==> config.mk <==
export PLATFORM = asap7
export DESIGN_NAME = mc_control_unit_flat
export DESIGN_NICKNAME = d
export VERILOG_FILES = /design/src/rtl/cu_pkg.sv /design/src/rtl/mc_control_unit_if.sv /design/src/rtl/cu_decode.sv /design/src/rtl/mc_control_unit.sv /design/src/flat_wrapper.sv
export SDC_FILE = /design/constraint.sdc
export NUM_CORES = 1
export LEC_CHECK = 0
export BUFFER_PORTS_ARGS = -buffer_cell BUFx2_ASAP7_75t_R
export CORE_MARGIN = 1
export CORE_UTILIZATION = 41
export CORNER = TC
export DETAILED_ROUTE_END_ITERATION = 10
export PLACE_DENSITY = 0.72
export SYNTH_ARGS = -nofsm -noshare
export SYNTH_HDL_FRONTEND = slang
export SYNTH_SLANG_ARGS = --single-unit
==> constraint.sdc <==
# times in ps, capacitances in fF
create_clock -name clk -period 810 [get_ports clk]
set_clock_uncertainty 10 [all_clocks]
set_input_delay 162 -clock clk [delete_from_list [all_inputs] [get_ports clk]]
set_output_delay 162 -clock clk [all_outputs]
set_load 10 [all_outputs]
==> src/rtl/cu_pkg.sv <==
// Shared opcode constants, class/state enums and datapath mux encodings
// for the multi-cycle control unit.
package cu_pkg;

   localparam logic [4:0] OPC_J    = 5'd11;
   localparam logic [4:0] OPC_BEZ  = 5'd12;
   localparam logic [4:0] OPC_MFHI = 5'd13;
   localparam logic [4:0] OPC_MFLO = 5'd14;
   localparam logic [4:0] OPC_MUL  = 5'd15;
   localparam logic [4:0] OPC_LW   = 5'd16;
   localparam logic [4:0] OPC_SW   = 5'd17;
   localparam int unsigned OPC_NUM = 18;

   localparam logic [3:0] ULA_OP_ADD = 4'd0;
   localparam logic [3:0] ULA_OP_BEZ = 4'd12;

   localparam logic       UA_PC  = 1'b0;
   localparam logic       UA_REG = 1'b1;

   localparam logic [1:0] UB_REG = 2'd0;
   localparam logic [1:0] UB_ONE = 2'd1;
   localparam logic [1:0] UB_IMM = 2'd2;

   localparam logic [1:0] CP_ALU  = 2'd0;
   localparam logic [1:0] CP_ALUS = 2'd1;
   localparam logic [1:0] CP_IMM  = 2'd2;

   localparam logic [1:0] WB_ALU = 2'd0;
   localparam logic [1:0] WB_HI  = 2'd1;
   localparam logic [1:0] WB_LO  = 2'd2;
   localparam logic [1:0] WB_MEM = 2'd3;

   typedef enum logic [3:0] {
      CL_R, CL_I, CL_J, CL_BEZ, CL_MFHI, CL_MFLO, CL_MUL, CL_LW, CL_SW, CL_ILL
   } cls_t;

   typedef enum logic [2:0] {
      S_EXE, S_MUL, S_MEM, S_WB, S_HALT
   } state_t;

endpackage

==> src/rtl/mc_control_unit_if.sv <==
// Control unit <-> datapath/memory/multiplier signal bundle.
// master drives the instruction and status inputs; slave is the control unit.
interface mc_control_unit_if #(
   parameter int unsigned OP_W = 5
);
   logic [OP_W-1:0] op_code;
   logic            zero;
   logic            mul_done;
   logic            mem_ready;
   logic            exe;
   logic            wb;
   logic [3:0]      ula_op;
   logic            ula_a;
   logic [1:0]      ula_b;
   logic [1:0]      fonte_cp;
   logic [1:0]      fonte_wb;
   logic            r_w;
   logic            mul_start;
   logic            mem_req;
   logic            mem_we;
   logic            retire;
   logic            illegal;
   logic            mul_timeout;

   modport master (
      output op_code, zero, mul_done, mem_ready,
      input  exe, wb, ula_op, ula_a, ula_b, fonte_cp, fonte_wb, r_w,
             mul_start, mem_req, mem_we, retire, illegal, mul_timeout
   );

   modport slave (
      input  op_code, zero, mul_done, mem_ready,
      output exe, wb, ula_op, ula_a, ula_b, fonte_cp, fonte_wb, r_w,
             mul_start, mem_req, mem_we, retire, illegal, mul_timeout
   );
endinterface

==> src/rtl/cu_decode.sv <==
// Opcode classifier: maps op_code to an instruction class; anything outside
// the defined opcode map is flagged illegal.
module cu_decode
   import cu_pkg::*;
#(
   parameter int unsigned OP_W = 5
) (
   input  logic [OP_W-1:0] op_code,
   output cls_t            cls,
   output logic            illegal
);

   always_comb begin
      cls = CL_ILL;
      case (op_code[4:0])
         5'd0, 5'd1, 5'd3, 5'd4, 5'd5:         cls = CL_R;
         5'd2, 5'd6, 5'd7, 5'd8, 5'd9, 5'd10:  cls = CL_I;
         OPC_J:                                cls = CL_J;
         OPC_BEZ:                              cls = CL_BEZ;
         OPC_MFHI:                             cls = CL_MFHI;
         OPC_MFLO:                             cls = CL_MFLO;
         OPC_MUL:                              cls = CL_MUL;
         OPC_LW:                               cls = CL_LW;
         OPC_SW:                               cls = CL_SW;
         default:                              cls = CL_ILL;
      endcase
      // Upper opcode bits of wider builds must be zero
      if (op_code >= OP_W'(OPC_NUM)) cls = CL_ILL;
   end

   assign illegal = (cls == CL_ILL);

endmodule

==> src/rtl/mc_control_unit.sv <==
// Multi-cycle control unit: EXE -> [MUL | MEM] -> WB sequencing with multiplier
// timeout and illegal-opcode trap into a halt state left only by reset.
module mc_control_unit
   import cu_pkg::*;
#(
   parameter int unsigned OP_W    = 5,
   parameter int unsigned MUL_MAX = 32
) (
   input logic            clk,
   input logic            rst,
   mc_control_unit_if.slave bus
);

   localparam int unsigned MCNT_W = (MUL_MAX > 1) ? $clog2(MUL_MAX) : 1;

   state_t              state, state_nxt;
   cls_t                cls;
   logic                dec_illegal;
   logic [MCNT_W-1:0]   mcnt;
   logic                zero_q;
   logic                illegal_q, mul_timeout_q;
   logic                set_illegal_c, set_timeout_c;
   logic                mul_limit_c;
   logic                src_a_c;
   logic [1:0]          src_b_c;

   logic                exe_c, wb_c, ula_a_c, r_w_c, mul_start_c;
   logic                mem_req_c, mem_we_c, retire_c;
   logic [3:0]          ula_op_c;
   logic [1:0]          ula_b_c, fonte_cp_c, fonte_wb_c;

   cu_decode #(.OP_W(OP_W)) u_decode (
      .op_code (bus.op_code),
      .cls     (cls),
      .illegal (dec_illegal)
   );

   // ALU source selection used in EXE and held through MEM
   always_comb begin
      src_a_c = UA_PC;
      src_b_c = UB_REG;
      case (cls)
         CL_R, CL_BEZ, CL_MUL: begin
            src_a_c = UA_REG;
            src_b_c = UB_REG;
         end
         CL_I, CL_LW, CL_SW: begin
            src_a_c = UA_REG;
            src_b_c = UB_IMM;
         end
         default: ;
      endcase
   end

   assign mul_limit_c = (mcnt == MCNT_W'(MUL_MAX - 1));

   always_ff @(posedge clk or posedge rst) begin
      if (rst) state <= S_EXE;
      else     state <= state_nxt;
   end

   // Next state and combinational control outputs
   always_comb begin
      state_nxt     = state;
      exe_c         = 1'b0;
      wb_c          = 1'b0;
      ula_op_c      = ULA_OP_ADD;
      ula_a_c       = UA_PC;
      ula_b_c       = UB_REG;
      fonte_cp_c    = CP_ALU;
      fonte_wb_c    = WB_ALU;
      r_w_c         = 1'b0;
      mul_start_c   = 1'b0;
      mem_req_c     = 1'b0;
      mem_we_c      = 1'b0;
      retire_c      = 1'b0;
      set_illegal_c = 1'b0;
      set_timeout_c = 1'b0;

      case (state)
         S_EXE: begin
            exe_c    = 1'b1;
            ula_op_c = bus.op_code[3:0];
            ula_a_c  = src_a_c;
            ula_b_c  = src_b_c;
            if (dec_illegal) begin
               set_illegal_c = 1'b1;
               state_nxt     = S_HALT;
            end else if (cls == CL_MUL) begin
               mul_start_c = 1'b1;
               state_nxt   = S_MUL;
            end else if (cls == CL_LW || cls == CL_SW) begin
               state_nxt = S_MEM;
            end else begin
               state_nxt = S_WB;
            end
         end

         S_MUL: begin
            // A done on the limit cycle still completes normally
            if (bus.mul_done) begin
               state_nxt = S_WB;
            end else if (mul_limit_c) begin
               set_timeout_c = 1'b1;
               state_nxt     = S_HALT;
            end
         end

         S_MEM: begin
            mem_req_c = 1'b1;
            mem_we_c  = (cls == CL_SW);
            ula_op_c  = bus.op_code[3:0];
            ula_a_c   = src_a_c;
            ula_b_c   = src_b_c;
            if (bus.mem_ready) state_nxt = S_WB;
         end

         S_WB: begin
            wb_c      = 1'b1;
            retire_c  = 1'b1;
            state_nxt = S_EXE;
            if (cls == CL_BEZ && zero_q) begin
               fonte_cp_c = CP_ALUS;
               ula_op_c   = ULA_OP_BEZ;
               ula_a_c    = UA_REG;
               ula_b_c    = UB_REG;
            end else begin
               ula_op_c = ULA_OP_ADD;
               ula_a_c  = UA_PC;
               ula_b_c  = UB_ONE;
               case (cls)
                  CL_J:    fonte_cp_c = CP_IMM;
                  CL_BEZ:  fonte_cp_c = CP_ALUS;
                  default: fonte_cp_c = CP_ALU;
               endcase
            end
            r_w_c = !(cls inside {CL_J, CL_BEZ, CL_MUL, CL_SW});
            case (cls)
               CL_MFHI: fonte_wb_c = WB_HI;
               CL_MFLO: fonte_wb_c = WB_LO;
               CL_LW:   fonte_wb_c = WB_MEM;
               default: fonte_wb_c = WB_ALU;
            endcase
         end

         S_HALT: state_nxt = S_HALT;

         default: state_nxt = S_EXE;
      endcase
   end

   // Branch condition captured in EXE, multiplier cycle counter, sticky errors
   always_ff @(posedge clk or posedge rst) begin
      if (rst) begin
         zero_q        <= 1'b0;
         mcnt          <= '0;
         illegal_q     <= 1'b0;
         mul_timeout_q <= 1'b0;
      end else begin
         if (state == S_EXE) zero_q <= bus.zero;
         if (state == S_MUL) mcnt <= (state_nxt == S_MUL) ? mcnt + MCNT_W'(1) : '0;
         if (set_illegal_c) illegal_q <= 1'b1;
         if (set_timeout_c) mul_timeout_q <= 1'b1;
      end
   end

   assign bus.exe         = exe_c;
   assign bus.wb          = wb_c;
   assign bus.ula_op      = ula_op_c;
   assign bus.ula_a       = ula_a_c;
   assign bus.ula_b       = ula_b_c;
   assign bus.fonte_cp    = fonte_cp_c;
   assign bus.fonte_wb    = fonte_wb_c;
   assign bus.r_w         = r_w_c;
   assign bus.mul_start   = mul_start_c;
   assign bus.mem_req     = mem_req_c;
   assign bus.mem_we      = mem_we_c;
   assign bus.retire      = retire_c;
   assign bus.illegal     = illegal_q;
   assign bus.mul_timeout = mul_timeout_q;

endmodule

==> src/flat_wrapper.sv <==
// flat-port wrapper written by rule: the top's interface ports become plain ports
module mc_control_unit_flat import cu_pkg::*;
#(
   parameter int unsigned OP_W    = 5,
   parameter int unsigned MUL_MAX = 32
)
  (clk, rst, bus_op_code, bus_zero, bus_mul_done, bus_mem_ready, bus_exe, bus_wb, bus_ula_op, bus_ula_a, bus_ula_b, bus_fonte_cp, bus_fonte_wb, bus_r_w, bus_mul_start, bus_mem_req, bus_mem_we, bus_retire, bus_illegal, bus_mul_timeout);
  mc_control_unit_if #(.OP_W(OP_W)) bus_i ();
  input logic clk;
  input logic rst;
  input wire logic [$bits(bus_i.op_code)-1:0] bus_op_code;
  input wire logic [$bits(bus_i.zero)-1:0] bus_zero;
  input wire logic [$bits(bus_i.mul_done)-1:0] bus_mul_done;
  input wire logic [$bits(bus_i.mem_ready)-1:0] bus_mem_ready;
  output wire logic [$bits(bus_i.exe)-1:0] bus_exe;
  output wire logic [$bits(bus_i.wb)-1:0] bus_wb;
  output wire logic [$bits(bus_i.ula_op)-1:0] bus_ula_op;
  output wire logic [$bits(bus_i.ula_a)-1:0] bus_ula_a;
  output wire logic [$bits(bus_i.ula_b)-1:0] bus_ula_b;
  output wire logic [$bits(bus_i.fonte_cp)-1:0] bus_fonte_cp;
  output wire logic [$bits(bus_i.fonte_wb)-1:0] bus_fonte_wb;
  output wire logic [$bits(bus_i.r_w)-1:0] bus_r_w;
  output wire logic [$bits(bus_i.mul_start)-1:0] bus_mul_start;
  output wire logic [$bits(bus_i.mem_req)-1:0] bus_mem_req;
  output wire logic [$bits(bus_i.mem_we)-1:0] bus_mem_we;
  output wire logic [$bits(bus_i.retire)-1:0] bus_retire;
  output wire logic [$bits(bus_i.illegal)-1:0] bus_illegal;
  output wire logic [$bits(bus_i.mul_timeout)-1:0] bus_mul_timeout;
  assign bus_i.op_code = bus_op_code;
  assign bus_i.zero = bus_zero;
  assign bus_i.mul_done = bus_mul_done;
  assign bus_i.mem_ready = bus_mem_ready;
  assign bus_exe = bus_i.exe;
  assign bus_wb = bus_i.wb;
  assign bus_ula_op = bus_i.ula_op;
  assign bus_ula_a = bus_i.ula_a;
  assign bus_ula_b = bus_i.ula_b;
  assign bus_fonte_cp = bus_i.fonte_cp;
  assign bus_fonte_wb = bus_i.fonte_wb;
  assign bus_r_w = bus_i.r_w;
  assign bus_mul_start = bus_i.mul_start;
  assign bus_mem_req = bus_i.mem_req;
  assign bus_mem_we = bus_i.mem_we;
  assign bus_retire = bus_i.retire;
  assign bus_illegal = bus_i.illegal;
  assign bus_mul_timeout = bus_i.mul_timeout;
  mc_control_unit #(.OP_W(OP_W), .MUL_MAX(MUL_MAX)) u_core (.clk(clk), .rst(rst), .bus(bus_i));
endmodule
Word-level counts from Yosys, hierarchy flattened

Memories as Yosys holds them, arrays and structs flattened.
Cells that the tools add are included.

Add/subtract/negate cells: 1
Magnitude comparators: 1
Eq/ne operators: 15
Multiplexer cells: 35
Reduce and logical (&&, ||, !) cells: 9

Operators with widths:

| operator                                            | number |
|---|---|
| two-way mux 1 bit                                   | 17 |
| equality test 4 x 3 -> 1 bit, second input constant | 4 |
| two-way mux 3 bit                                   | 5 |
| case mux 3 bit (4 select lines)                     | 1 |
| equality test 4 x 2 -> 1 bit, second input constant | 2 |
| equality test 4 bit, second input constant          | 2 |
| two-way mux 2 bit                                   | 4 |
| two-way mux 4 bit                                   | 2 |
| case mux 2 bit (2 select lines)                     | 2 |
| case mux 4 bit (2 select lines)                     | 1 |
| equality test 3 x 1 -> 1 bit, second input constant | 2 |
| equality test 3 x 2 -> 1 bit, second input constant | 2 |
| case mux 2 bit (3 select lines)                     | 1 |
| OR reduction 6 bit                                  | 1 |
| adder 5 x 1 -> 5 bit, second input constant         | 1 |
| equality test 5 bit, second input constant          | 1 |
| >= comparator 5 bit, second input constant          | 1 |
| two-way mux 5 bit                                   | 1 |
| equality test 4 x 1 -> 1 bit, second input constant | 1 |
| logical NOT 4 bit                                   | 1 |
| nonzero test 4 bit                                  | 1 |
| equality test 3 bit, second input constant          | 1 |
| logical NOT 3 bit                                   | 1 |
| OR reduction 3 bit                                  | 1 |
| 5 further kinds                                     | 5 |

Bits in registers: 11
ROM bits: 128
Bits of input ports: 10
Output and inout bits: 20
Memories kept: 1

Memories:

| name            | words | bits a word | rd ports | clocked after memory_dff | wr ports | RTL line        | source |
|---|---|---|---|---|---|---|---|
| (no name shown) | 32    | 4           | 1        | 0                        | 0        | cu_decode.sv:15 | `case (op_code[4:0])` |

Longest topological paths before layout

Gate-level depths: netlist of the first run.

Word-level depth: 10
Depth in mapped cells: 6
Mapped depth without buffers: 5

Modules after synthesis

Synthesis of the first run repeated with hierarchy kept, for this count alone.

Cell total of the unflattened synthesis: 131
Area, all modules: 14.974 sq um

By module, submodules not included:

| module          | times used | cells each | area each (sq um) | sequential area each (sq um) |
|---|---|---|---|---|
| mc_control_unit | 1          | 112        | 13.297            | 4.170 |
| cu_decode       | 1          | 19         | 1.677             | 0.000 |

Worst setup path after synthesis of the first run

Ideal clock, no wire load.

Path kind: input-to-output
Start: input bus_op_code[3]
End: output bus_ula_op[2]
Arrival: 348.1 ps
Required time: 638.0 ps
Path slack: 289.9 ps
Cell stages on the path: 6
Cell sequence: BUFx2 NAND2x1 OR4x1 INVx1 AND3x1 AO21x1

Word-level cells in the longest chain between the ends: 6
Elaborated cells between the ends (all ways): 7
Those cells by class: order compare (1); eq/ne (1); mux (3); reduce/logical (1); memory (1)

RTL lines:

| what                                                                   | RTL line               | source |
|---|---|---|
| from (decl)                                                            | flat_wrapper.sv:11     | `input wire logic [$bits(bus_i.op_code)-1:0] bus_op_code;` |
| memory read (32 x 4 bit) / >= comparator 5 bit (equally long branches) | n/a                    |  |
| two-way mux 4 bit *                                                    | cu_decode.sv:28        | `if (op_code >= OP_W'(OPC_NUM)) cls = CL_ILL;` |
| equality test 4 x 2 -> 1 bit *                                         | mc_control_unit.sv:122 | `if (cls == CL_BEZ && zero_q) begin` |
| logical AND 1 bit *                                                    | mc_control_unit.sv:122 |  |
| two-way mux 4 bit *                                                    | mc_control_unit.sv:122 |  |
| case mux 4 bit (2 select lines) *                                      | mc_control_unit.sv:80  | `case (state)` |
| to (decl)                                                              | flat_wrapper.sv:17     | `output wire logic [$bits(bus_i.ula_op)-1:0] bus_ula_op;` |

Every way passes the cells marked *; elsewhere a longest branch is shown, timed or not.

Worst setup path after layout of the first run

Start: input bus_op_code[4]
End: output bus_ula_a

Word-level cells in the longest chain between the ends: 6
Elaborated cells between the ends (all ways): 14
Those cells by class: order compare (1); eq/ne (5); mux (4); reduce/logical (3); memory (1)

RTL lines:

| what                                                                            | RTL line                                      | source |
|---|---|---|
| memory read (32 x 4 bit) / >= comparator 5 bit (equally long branches)          | n/a                                           |  |
| two-way mux 4 bit *                                                             | cu_decode.sv:28                               |  |
| equality test 4 x 1 -> 1 bit (tied with other cells)                            | mc_control_unit.sv:42                         | `case (cls)` |
| OR reduction 6 bit (no source line) / logical AND 1 bit (equally long branches) | n/a                                           |  |
| two-way mux 1 bit, on equally long branches                                     | mc_control_unit.sv:42, mc_control_unit.sv:122 |  |
| case mux 1 bit (2 select lines) *                                               | mc_control_unit.sv:80                         |  |
| to (decl)                                                                       | flat_wrapper.sv:18                            | `output wire logic [$bits(bus_i.ula_a)-1:0] bus_ula_a;` |

Marked as above.

==> run summary, run 1 <==
The final worst-path cycle share is 0.666. The completed layout was analyzed and its total power is 28.5 uW. The share of layout cells above drive strength 1 was 0.465; the wire length on M4 was 22 um. The iteration-0 DRC count of the detailed router is 25.

The area taken by multi-input logic gates is 7.49 sq um. The maximum fanout along the worst path came out at 7. By startpoint and endpoint, the worst setup path is classified as primary input to output pin.

After clock tree synthesis, the flow added hold-fix buffers numbering 0. The logs give 16.2 sq um for the instance area after placement and 0 for the post-detailed-route count of antenna-violating nets. The logs give 13.0 sq um for the synthesized cell area and 0 for the post-CTS setup repair buffer count. After detailed routing, the wire length on M2 is 105 um. The count of endpoints failing hold in the final timing report is 0, and the average vias per placed instance is 5.91. The per-instance average area after synthesis came out at 0.122 sq um.

The maximum clock rate is 1.85 GHz. The flow ran to the end, and the final reports show no timing, DRC or antenna violations. The worst hold path begins at u_core.bus.illegal$_DFFE_PP0P_.

STA classifies the critical path startpoint as a primary input. The sequential share of the synthesized area is 0.321, and the maximum ir drop on the vdd rail is 0.743 mV. From bottom edge to top edge, the die measures 7.63 um. Buffer depth of the longest clock path: 2. Across all register-to-register paths, the minimum setup slack is 524 ps. The tightest min-delay check is of the register to register type.

The congestion estimate from routability-driven global placement came to 0.458. The count of final max-slew check failures is 0, and the shortest period the worst path allows is 539 ps. The logs give 106 for the synthesized instance count and 0 for the total inserted antenna cells. Data on the critical path is required at its endpoint by 638 ps. At the pin with the least slew margin, the transition time is 94.8 ps. Entering global routing, the biggest net connects 12 pins. The starting density of the core is 0.432, and the total of cells resized after clock tree synthesis is 0. Floorplan core area: 30.0 sq um. For this design the ratio of total power to cell area is 1710 nW/um^2. For the number of max-cap violations, the log shows 0. The die width came out at 7.63 um.

The via count of the first global-routing pass is 1,014. The total overflow left after global routing is 0. Number of primary I/O pins: 30. The finished cells cover 16.6 sq um. For hold timing, the worst endpoint is u_core.bus.illegal$_DFFE_PP0P_. The wire length of the first global-routing pass was 445 um; the die footprint was 58.1 sq um.

Counting the buffers created by CTS gives 3. For the setup TNS, the log shows 0 ps. The startpoint of the worst register-to-register path is u_core.state[1]$_DFF_PP0_.

The hold path depth came out at 1. Sequential cell area in the final layout: 4.17 sq um. Summed over all nets, wire length on M3 after detailed routing comes to 121 um. TritonCTS built the clock tree. The warning count from the yosys run was 1.

Summed over all cells, the static leakage comes to 15.5 nW. After the last flow step, the layout net total stands at 155. Summing over every cut layer, the via total after detailed routing is 1,088.

The number of unique standard cell types used by synthesis came out at 29. Clock-pin slew was measured on the worst setup and hold paths at 23 ps. Data on the critical path arrives at its endpoint at 367 ps. The tools report the final setup violation count as 0. Measured in cells, the most critical reg-to-reg path has a length of 5. The number of register bits inferred by synthesis is 11. The logs give 1 for the depth of the CTS H-tree and 2 for the length of the first detailed-routing pass in iterations. The total routing resource utilization after global routing is 0.0572.

The detail-routed net length per standard cell was 1.41 um. Compared with the post-synthesis result, the final layout area differs by 28.0%. Setup repair after global routing left no endpoint under its margin. The logs give 0.704 for the worst-case headroom to the max-slew limit and 41 ps for the clock latency reported for the late side of the worst-skew pair.

The filler cell count in the final layout came out at 171. The capture point of the worst reg-to-reg path is u_core.mcnt[4]$_DFFE_PP0P_. Number of input and output port buffers inserted: 29.

The tools report the kind of end point of the critical path as an output pin. For this run, design rule violations remaining after detail routing come to 0. The logs give 44.9 ps for the worst hold slack and 11 for the count of clock tree sinks. The initialized floorplan defines 20 standard-cell rows. The tools report the routed wire length as 260 um. Clock tree synthesis selected as its root buffer the cell BUFx2_ASAP7_75t_R.

Post-DP HPWL: 213 um.
layout make-up:
class,count,share of cell area
tie cells,11,0.0290
inverters,16,0.0457
well taps,40,0.0702
repair buffers,29,0.127
clock buffers,4,0.0255
flip-flops and latches,11,0.251
multi-input cells,73,0.451
layer usage:
| metal | part of all wire | vias to the layer above | global-route usage |
|---|---|---|---|
| M1 | - | 428 | - |
| M2 | 0.40 | 575 | 0.135 |
| M3 | 0.47 | 71 | 0.108 |
| M4 | 0.085 | 14 | 0.0148 |
| M5 | 0.042 | 0 | 0.0224 |
| M6 | 0 | 0 | 0 |
| M7 | 0 | - | 0 |
Yosys cell counts, drive strengths merged:
cell type	number	area (sq um)
INV	16	0.758
DFFASRHQN	11	4.17
AND2	10	1.02
AND3	10	0.875
NAND2	8	0.816
OA21	7	0.714
AO21	6	0.525
OA211	6	0.700
OR3	6	0.539
BUF	5	0.510
OR4	4	0.408
AND4	3	0.321
NOR2	3	0.262
OAI21	3	0.350
OR2	2	0.175
AND5	1	0.117
AO221	1	0.160
AOI21	1	0.117
OA221	1	0.233
TIEHI	1	0.0437
XOR2	1	0.160
logic make-up (layout without fill, tap and decap cells):
| kind of cell | count (synthesis) | in the layout | synth area share |
|---|---|---|---|
| buffers and inverters | 21 | 49 | 0.0978 |
| XOR/XNOR | 1 | 1 | 0.0124 |
| flip-flops | 11 | 11 | 0.321 |
| AND/OR/NAND/NOR | 47 | 47 | 0.349 |
| AO/OA/AOI/OAI | 25 | 25 | 0.216 |
| other | 1 | 11 | 0.00337 |
stage by stage:
stage | util | instances | worst slack [ps]
2_1_floorplan | - | 116 | 290
3_3_place_gp | 0.539 | 180 | 272
3_5_place_dp | 0.539 | 180 | 271
4_1_cts | 0.553 | 184 | 271
5_1_grt | 0.553 | 184 | 264
6_report | 0.553 | 184 | 271
state kept, by name, summed over array words and instances (netlist names):
register / flops
u_core.bus.illegal: 1
u_core.bus.mul_timeout: 1
u_core.mcnt: 5
u_core.state: 3
u_core.zero_q: 1
worst max-delay path, cell delays in order:
cell	delay (ps)
BUFx2_ASAP7_75t_R	22
INVx1_ASAP7_75t_R	29
AND3x1_ASAP7_75t_R	32
AND3x1_ASAP7_75t_R	39
OA21x2_ASAP7_75t_R	29
OR3x1_ASAP7_75t_R	15
BUFx2_ASAP7_75t_R	36
cell usage in the layout, fill, tap and decap left out, drive strengths merged:
master / synthesis / layout
OR2: 2 / 2
AOI21: 1 / 1
AND4: 3 / 3
AO221: 1 / 1
OAI21: 3 / 3
DFFASRHQN: 11 / 11
OA221: 1 / 1
OR4: 4 / 4
BUF: 5 / 33
AND3: 10 / 10
TIEHI: 1 / 11
NAND2: 8 / 8
AND5: 1 / 1
NOR2: 3 / 3
INV: 16 / 16
XOR2: 1 / 1
AO21: 6 / 6
OR3: 6 / 6
OA21: 7 / 7
OA211: 6 / 6
AND2: 10 / 10
report_power, final:
part	internal [mW]	switching, mW	total [mW]
registers	0.00995	0	0.00996
clock network	0.00893	0.00551	0.0144
logic	0.00139	0.00267	0.00407
how the worst max path moves through the flow:
stage / from / to / slack [ps] / depth (start not counted)
3_5_place_dp: bus_op_code[4] / bus_ula_a / 271 / 7
5_1_grt: bus_op_code[4] / bus_ula_a / 264 / 7
2_1_floorplan: bus_op_code[3] / bus_ula_op[2] / 290 / 6
3_3_place_gp: bus_op_code[4] / bus_ula_a / 272 / 7
6_report: bus_op_code[4] / bus_ula_a / 271 / 7
4_1_cts: bus_op_code[4] / bus_ula_a / 271 / 7
Note: power is estimated with default switching activity, not from simulation.
==> inputs of run 2 (changes only) <==
--- a/config.mk
+++ b/config.mk
@@ -5,12 +5,13 @@
 export SDC_FILE = /design/constraint.sdc
 export NUM_CORES = 1
 export LEC_CHECK = 0
+export ABC_AREA = 1
 export BUFFER_PORTS_ARGS = -buffer_cell BUFx2_ASAP7_75t_R
 export CORE_MARGIN = 1
 export CORE_UTILIZATION = 41
 export CORNER = TC
 export DETAILED_ROUTE_END_ITERATION = 10
-export PLACE_DENSITY = 0.72
+export PLACE_DENSITY = 0.74
 export SYNTH_ARGS = -nofsm -noshare
 export SYNTH_HDL_FRONTEND = slang
 export SYNTH_SLANG_ARGS = --single-unit
==> constraint.sdc (replaced) <==
# times in ps, capacitances in fF
create_clock -name clk -period 440 [get_ports clk]
set_clock_uncertainty 10 [all_clocks]
set_input_delay 88 -clock clk [delete_from_list [all_inputs] [get_ports clk]]
set_output_delay 88 -clock clk [all_outputs]
set_load 10 [all_outputs]
==> run 2 against run 1 <==
Setup slack lost 240 ps; wire length grew 5.8%; sequential cell count is the same; first-iteration DRC count grew 16%; final cell count grew 8.7%; sequential power grew to 5.0 times the previous value; register-to-register slack lost 400 ps.
==> run summary, run 2 <==
The flow ran to the end, and the final reports show no timing, DRC or antenna violations. DFFASRHQNx1_ASAP7_75t_R takes more of the synthesized area than any other cell. TritonCTS built the clock tree. Fraction of the mapped netlist area in compound gates: 0.189 (-0.0263). For the iteration-0 DRC count of the detailed router, the log shows 29 (+16%). The final net count was 169 (+9.0%); the number of primary I/O pins was 30 (unchanged). The leading cell type in the layout, fill and taps excluded is BUFx2_ASAP7_75t_R. The worst path required time is 342 ps (-296 ps).

The run gives 311 ps (-56 ps) as the data arrival time of the critical path. Cell count after placement: 196 (+8.9%). Wire length of the first global-routing pass: 470 um (+5.6%).

The sequential share of the synthesized area was 0.303 (-0.0187). Share of Yosys cell area claimed by the top area cell type: 0.303 (-0.0187). The transition at the pin with the smallest max-transition slack was 130 ps (+35.0 ps); the smallest setup slack after layout was 31.0 ps (-240 ps). Yosys instantiated no cell more often than INVx1_ASAP7_75t_R.

The fraction of registers with async set/reset came out at 1.00 (unchanged). The min-delay analysis places its worst path in the category register to register. The post-DP HPWL was 234 um (+9.8%).

The shortest period the worst path allows came out at 409 ps. Depth of the worst register-to-register path: 6 (+1). The number of DRC violations after detailed routing came out at 0 (unchanged). The adder-cell share of the synthesized area was 0.00952 (+0.00952); the total routed wire length on the M2 layer was 103 um (-1.9%).

The count of clock tree sinks is 11 (unchanged), and the routability congestion estimate is 0.487 (+6.3%). The largest registers in the layout are u_core.mcnt: 5 flops, u_core.state: 3 flops. The detail-routed net length per standard cell was 1.38 um (-2.7%); the final setup violation count was 0 (unchanged). The leakage power total is 12.9 nW (-17%). The path with the worst hold slack has its endpoint at u_core.bus.illegal$_DFFE_PP0P_. Maximum fanout along the worst path: 6 (-1).

The share of layout cells above drive strength 1 was 0.342 (-0.124). For the count of endpoints failing hold in the final timing report, the log shows 0 (unchanged). The number of unique standard cell types used by synthesis was 26 (-10%); the area fraction in and, or, nand and nor cells after synthesis was 0.358 (+0.00823).

The run gives 275 um (+5.8%) as the routed wire length. For the warning count from the yosys run, the log shows 1 (unchanged). Based on the critical path, the design can be clocked at up to 2.44 GHz. The hold path depth came out at 1 (unchanged).

The run gives 0 (unchanged) as the post-CTS setup repair buffer count. The sequential cell area in the final layout was 4.17 sq um (unchanged); the number of flip-flops in the largest register was 5 (unchanged). Pin count of the biggest net entering global routing: 14 (+2).

The run gives 2 (unchanged) as the buffer depth of the longest clock path. Capture point of the worst reg-to-reg path: u_core.mcnt[3]$_DFFE_PP0P_. The per-instance average area after synthesis is 0.116 sq um (-5.4%), and the length of the first detailed-routing pass in iterations is 2 (unchanged). Number of register bits inferred by synthesis: 11 (unchanged). The area taken by multi-input logic gates is 8.15 sq um (+8.8%), and the die width is 7.80 um (+2.2%). The number of max-cap violations came out at 0 (unchanged). Startpoint of the worst register-to-register path: u_core.state[0]$_DFF_PP0_. The clock root buffer master was BUFx2_ASAP7_75t_R. The die footprint came out at 60.8 sq um (+4.5%). The overall die height was 7.80 um (+2.2%).

The filler cell count in the final layout is 183 (+7.0%), and the number of standard cells in the final layout excluding fillers is 200 (+8.7%). In the post-synthesis netlist, the biggest area contributors are DFFASRHQNx1_ASAP7_75t_R 30%, NOR2x1_ASAP7_75t_R 11%, NAND2x1_ASAP7_75t_R 8.3%, INVx1_ASAP7_75t_R 6.7%, AOI21x1_ASAP7_75t_R 5.9%. The final worst-path cycle share is 0.930. The run gives 124 ps (-400 ps) as the register-to-register setup slack. The worst setup path is captured at an output pin. Maximum ir drop on the vdd rail: 7.60 mV (+920%). The number of input and output port buffers inserted was 29 (unchanged). The M3 wire length came out at 135 um (+12%). The worst setup slack after placement is 46.7 ps (-225 ps), and the clock-pin slew on the worst setup and hold paths is 25 ps (+2 ps). Starting density of the core: 0.425 (-0.00750). Total vias in the final route: 1,093 (+0.46%). Startpoint-to-endpoint class of the critical path: register to output pin.

For this run, the leading register cell type out of synthesis is DFFASRHQNx1_ASAP7_75t_R. After synthesis, the largest family of logic cells by area is simple AND/OR/NAND/NOR gates. The run gives 1 (unchanged) as the depth of the CTS H-tree. Post-detailed-route count of antenna-violating nets: 0 (unchanged).

The wire length on M4 came out at 21 um (-4.5%). Leaving out fill and tap cells, the most frequent cells in the layout are 32 x BUFx2_ASAP7_75t_R, 21 x INVx1_ASAP7_75t_R, 17 x NOR2x1_ASAP7_75t_R, 13 x NAND2x1_ASAP7_75t_R. More flip-flops sit in one register than any other, and that register is u_core.mcnt. The count of final max-slew check failures was 0 (unchanged); the layout-stage area growth over the synthesis result was 28.3%. The total inserted antenna cells is 0 (unchanged). Start point of the worst hold path: u_core.bus.illegal$_DFFE_PP0P_.

The run gives 0.0591 (+0.00192) as the total routing resource utilization after global routing. The clock latency reported for the late side of the worst-skew pair is 41 ps (about the same), and the synthesized instance count is 119 (+12%). The total of cells resized after clock tree synthesis came out at 0 (unchanged). The commonest cells after synthesis are 21 x INVx1_ASAP7_75t_R, 17 x NOR2x1_ASAP7_75t_R, 13 x NAND2x1_ASAP7_75t_R. The worst setup path is launched from a register.

The logs give 0.594 (-0.109) for the worst-case headroom to the max-slew limit and 0 ps (unchanged) for the setup TNS. Final cell utilization of the core: 0.544 (-0.00844). The synthesized cell area came out at 13.8 sq um (+6.2%). The tools report the via count of the first global-routing pass as 1,097 (+8.2%). The average vias per placed instance came out at 5.47 (-7.6%). Setup repair after global routing left no endpoint under its margin.

The residual overflow from global routing came out at 0 (unchanged). The count of standard-cell rows was 21 (+5.0%); the floorplan core area was 32.5 sq um (+8.1%). The highest metal layer carrying signal wires in the routed design is M5. The power per standard cell area is 13,400 nW/um^2 (+680%), and the worst hold slack is 45.8 ps (+0.893 ps). The tools report the quantity of hold-fixing buffers added after cts as 0 (unchanged). The total CTS buffers was 3 (unchanged). The synthesized-area fraction occupied by xor and xnor cells works out to 0.0349 (+0.0226).
==> run 2: cell types whose count changed after synthesis, moves of 4 or more <==
cell,before,now
NOR2x1_ASAP7_75t_R,3,17
INVx1_ASAP7_75t_R,14,21
NAND2x1_ASAP7_75t_R,6,13
AOI21x1_ASAP7_75t_R,1,7
OA211x2_ASAP7_75t_R,6,1
AND3x1_ASAP7_75t_R,10,6
==> run 2: cell families after synthesis <==
logic type / after synthesis
simple gates: 52
buf+inv: 27
compound gates: 24
flops: 11
xor+xnor: 3
fa+ha+maj: 1
other cells: 1
==> run 2: area by class of cell <==
cell class / count / share of cell area
multi-input cells: 80 / 0.461
flip-flops and latches: 11 / 0.236
repair buffers: 29 / 0.120
well taps: 42 / 0.0693
inverters: 23 / 0.0627
tie cells: 11 / 0.0272
clock buffers: 4 / 0.0239
==> run 2: worst max-delay path, cell delays in order, from the launching register on <==
cell                     delay, ps
DFFASRHQNx1_ASAP7_75t_R         80
INVx1_ASAP7_75t_R               24
AND3x1_ASAP7_75t_R              45
INVx1_ASAP7_75t_R               27
NOR2x1_ASAP7_75t_R              24
NOR2x1_ASAP7_75t_R              19
OAI21x1_ASAP7_75t_R             10
BUFx2_ASAP7_75t_R               40
==> run 2: routing by layer <==
metal	vias up	GRT usage
M1	439	-
M2	570	0.130
M3	63	0.119
M4	21	0.0231
M5	0	0.0174
M6	0	0
M7	-	0
==> run 2: worst max-delay path by stage <==
stage / startpoint / end / slack, ps / depth (start not counted)
floorplan: u_core.state[1]$_DFF_PP0_ / bus_ula_op[2] / 70 / 6
CTS: u_core.state[1]$_DFF_PP0_ / bus_ula_a / 27 / 7
finish: u_core.state[1]$_DFF_PP0_ / bus_ula_a / 31 / 7
global placement: bus_op_code[3] / bus_r_w / 49 / 8
detailed placement: bus_op_code[3] / bus_r_w / 47 / 8
global route: u_core.state[1]$_DFF_PP0_ / bus_ula_a / 15 / 7
==> run 2: metrics by stage <==
stage / power [mW] / area [sq um]
after floorplan: 0.188 / 14.2
after global placement: 0.209 / 17.2
after detailed placement: 0.210 / 17.2
after CTS: 0.237 / 17.7
after global routing: 0.244 / 17.7
final: 0.236 / 17.7
==> run 2: power by group <==
group          switching [mW]  total, mW  internal [mW]
Combinational           0.114      0.159         0.0455
Clock                  0.0109     0.0274         0.0165
Sequential             0.0100     0.0494         0.0394
==> inputs of run 3 (changes only) <==
--- a/config.mk
+++ b/config.mk
@@ -11,7 +11,7 @@
 export CORE_UTILIZATION = 41
 export CORNER = TC
 export DETAILED_ROUTE_END_ITERATION = 10
-export PLACE_DENSITY = 0.74
+export PLACE_DENSITY = 0.72
 export SYNTH_ARGS = -nofsm -noshare
 export SYNTH_HDL_FRONTEND = slang
 export SYNTH_SLANG_ARGS = --single-unit
==> constraint.sdc (replaced) <==
# times in ps, capacitances in fF
create_clock -name clk -period 380 [get_ports clk]
set_clock_uncertainty 10 [all_clocks]
set_input_delay 76 -clock clk [delete_from_list [all_inputs] [get_ports clk]]
set_output_delay 76 -clock clk [all_outputs]
set_load 10 [all_outputs]
==> run 3 against run 2 <==
Global-route usage is 0.064 points higher; total power is 19% higher; largest cell class unchanged; wire length is 0.73% higher; critical path depth stayed put; highest routed layer unchanged; clock power is 15% higher; via count is 0.46% higher; worst hold slack worse by 3.6 ps; combinational power is 23% higher; sequential power is 11% higher; core utilization is 1.2 points higher; setup slack worse by 17 ps; sequential cell count stayed put; critical endpoint unchanged.
==> run summary, run 3 (same netlist as run 2, synthesis figures left out) <==
The run finished with clean final reports. The run gives 280 ps (-31 ps) as the data arrival time of the critical path. Clock latency reported for the late side of the worst-skew pair: 41 ps (about the same).

The run gives 0 (unchanged) as the post-detailed-route count of antenna-violating nets. Post-DP HPWL: 236 um (+0.64%). The logs give 2 (unchanged) for the buffer depth of the longest clock path and 93 ps (-31 ps) for the register-to-register setup slack. The run gives 173 (+2.4%) as the final net count. The tools report the wire length of the first global-routing pass as 467 um (-0.64%). The area growth from synthesis to layout is 31.1%.

The number of input and output port buffers inserted is 29 (unchanged). The logic gate share of total power is 0.694 (+0.019), and the number of flip-flops in the largest register is 5 (unchanged). For the worst setup slack after placement, the log shows 9.40 ps (-37.3 ps).

The clock-pin slew on the worst setup and hold paths was 24 ps (about the same); the switching power summed over all nets was 157 uW (+17%). The worst register-to-register path ends at u_core.mcnt[0]$_DFFE_PP0P_. More flip-flops sit in one register than any other, and that register is u_core.mcnt. The worst path required time was 294 ps (-48 ps).

The tools report the routability congestion estimate as 0.484 (-0.58%). TritonCTS built the clock tree. The run gives 124 uW (+22%) as the internal power. The logs give 0 (unchanged) for the count of final max-slew check failures and 0 (unchanged) for the number of max-cap violations. The setup TNS came out at 0 ps (unchanged).

The maximum ir drop on the vdd rail came out at 7.98 mV (+5.0%). In the layout the commonest cells are 30 x BUFx2_ASAP7_75t_R, 21 x INVx1_ASAP7_75t_R, 17 x NOR2x1_ASAP7_75t_R, 13 x NAND2x1_ASAP7_75t_R. The final worst-path cycle share came out at 0.963.

The run gives 0.0598 (+0.000640) as the total routing resource utilization after global routing. The maximum fanout along the worst path is 6 (unchanged), and the length of the first detailed-routing pass in iterations is 2 (unchanged). The cell count after placement came out at 199 (+1.5%). The smallest setup slack after layout is 14.0 ps (-16.9 ps), and the leakage power total is 13.5 nW (+4.7%). The count of standard-cell rows is 21 (unchanged).

Sequential power share: 0.194 (-0.015). The total CTS buffers is 3 (unchanged), and the starting density of the core is 0.425 (unchanged). Clock tree synthesis selected as its root buffer the cell BUFx2_ASAP7_75t_R. The worst-case headroom to the max-slew limit was 0.694 (+0.100); the M2 global-route usage was 0.136 (+0.00603). The shortest period the worst path allows works out to 366 ps. The worst register-to-register path begins at u_core.state[0]$_DFF_PP0_. The largest registers in the layout are u_core.mcnt: 5 flops, u_core.state: 3 flops. The logs give 0.118 (-0.00107) for the global routing M3 resource utilization and 12 (-2) for the pin count of the biggest net entering global routing. The depth of the CTS H-tree is 1 (unchanged), and the overall die height is 7.80 um (unchanged). The tools report the count of endpoints failing hold in the final timing report as 0 (unchanged).

Power per standard cell area: 15,600 nW/um^2 (+17%). The average vias per placed instance is 5.38 (-1.5%). The routed wire length was 277 um (+0.73%). For the number of primary I/O pins, the log shows 30 (unchanged).

The count of clock tree sinks came out at 11 (unchanged). The type of element launching the critical path was a register. The logs give 18.1 sq um (+2.2%) for the final cell area excluding filler cells and 17.5 sq um (+1.5%) for the instance area after placement.

The run gives 0.0231 (unchanged) as the M4 layer usage reported by global route. The tools report the total power of the final layout as 281 uW (+19%). The floorplan core area was 32.5 sq um (unchanged). Die width: 7.80 um (unchanged).

Setup repair after global routing left no endpoint under its margin. The run gives 0 (unchanged) as the number of DRC violations after detailed routing. The worst setup path is of the register to output pin kind. The share of layout cells above drive strength 1 was 0.364 (+0.0224); the transition at the pin with the smallest max-transition slack was 97.8 ps (-32.0 ps). The final setup violation count came out at 0 (unchanged). For the total inserted antenna cells, the log shows 0 (unchanged). Leading cell type in the layout, fill and taps excluded: BUFx2_ASAP7_75t_R. The via count of the first global-routing pass was 1,093 (-0.36%); the detail-routed net length per standard cell was 1.36 um (-1.2%). The tools report the final cell utilization of the core as 0.557 (+0.0121). STA classifies the critical path endpoint as an output pin. The number of standard cells in the final layout excluding fillers was 204 (+2.0%); the iteration-0 DRC count of the detailed router was 27 (-6.9%).

The switching part of the total works out to 0.560 (-0.0110). The maximum clock rate was 2.73 GHz; the residual overflow from global routing was 0 (unchanged). For the worst hold slack, the log shows 42.2 ps (-3.56 ps).

The depth of the worst register-to-register path works out to 6 (unchanged). The worst hold path belongs to the class primary input to async pin. The total vias in the final route was 1,098 (+0.46%); the die footprint was 60.8 sq um (unchanged).

The fraction of power consumed by the clock network was 0.112 (-0.004). Peak-usage layer in the global routing report: M2.
run 3: critical path: stages (launching register included):
cell and delay [ps]:
DFFASRHQNx1_ASAP7_75t_R 65, INVx1_ASAP7_75t_R 23, AND3x2_ASAP7_75t_R 42, INVx1_ASAP7_75t_R 22, NOR2x1_ASAP7_75t_R 24, NOR2x1_ASAP7_75t_R 19
OAI21x1_ASAP7_75t_R 10, BUFx3_ASAP7_75t_R 32
run 3: worst max path at each step:
stage	startpoint	to	slack [ps]	cells after the start
after floorplan	u_core.state[1]$_DFF_PP0_	bus_ula_op[2]	22	6
after global placement	bus_op_code[3]	bus_r_w	14	8
after detailed placement	bus_op_code[3]	bus_r_w	9	8
after CTS	u_core.state[0]$_DFF_PP0_	bus_ula_a	6	7
after global routing	u_core.state[0]$_DFF_PP0_	bus_ula_a	0.1	7
final	u_core.state[0]$_DFF_PP0_	bus_ula_a	14	7
run 3: cell type report:
cell class | count | area (sq um)
clock buffers | 4 | 0.423
repair buffers | 33 | 2.49
flip-flops and latches | 11 | 4.17
multi-input cells | 80 | 8.16
well taps | 42 | 1.22
tie cells | 11 | 0.481
inverters | 23 | 1.11
fillers | 189 | 14.4
run 3: power groups by stage:
stage | sequential (mW) | clock, mW | combinational, mW
finish | 0.0546 | 0.0315 | 0.195
floorplan | 0.0568 | 0 | 0.161
global route | 0.0555 | 0.0330 | 0.202
global placement | 0.0560 | 0 | 0.190
CTS | 0.0547 | 0.0320 | 0.195
detailed placement | 0.0563 | 0 | 0.191
run 3: timing repair:
| action | CTS | global route |
|---|---|---|
| gates resized for setup | 1 | 2 |
| pin swaps | 0 | 0 |
| setup endpoints to repair | 3 | 2 |
| setup buffers | 1 | 0 |
| hold buffers | 0 | 0 |
run 3: metal layers:
metal | wire [um] | share of wire
M7 | 0 | 0
M4 | 23 | 0.083
M5 | 15 | 0.054
M2 | 108 | 0.39
M3 | 129 | 0.47
M6 | 0 | 0
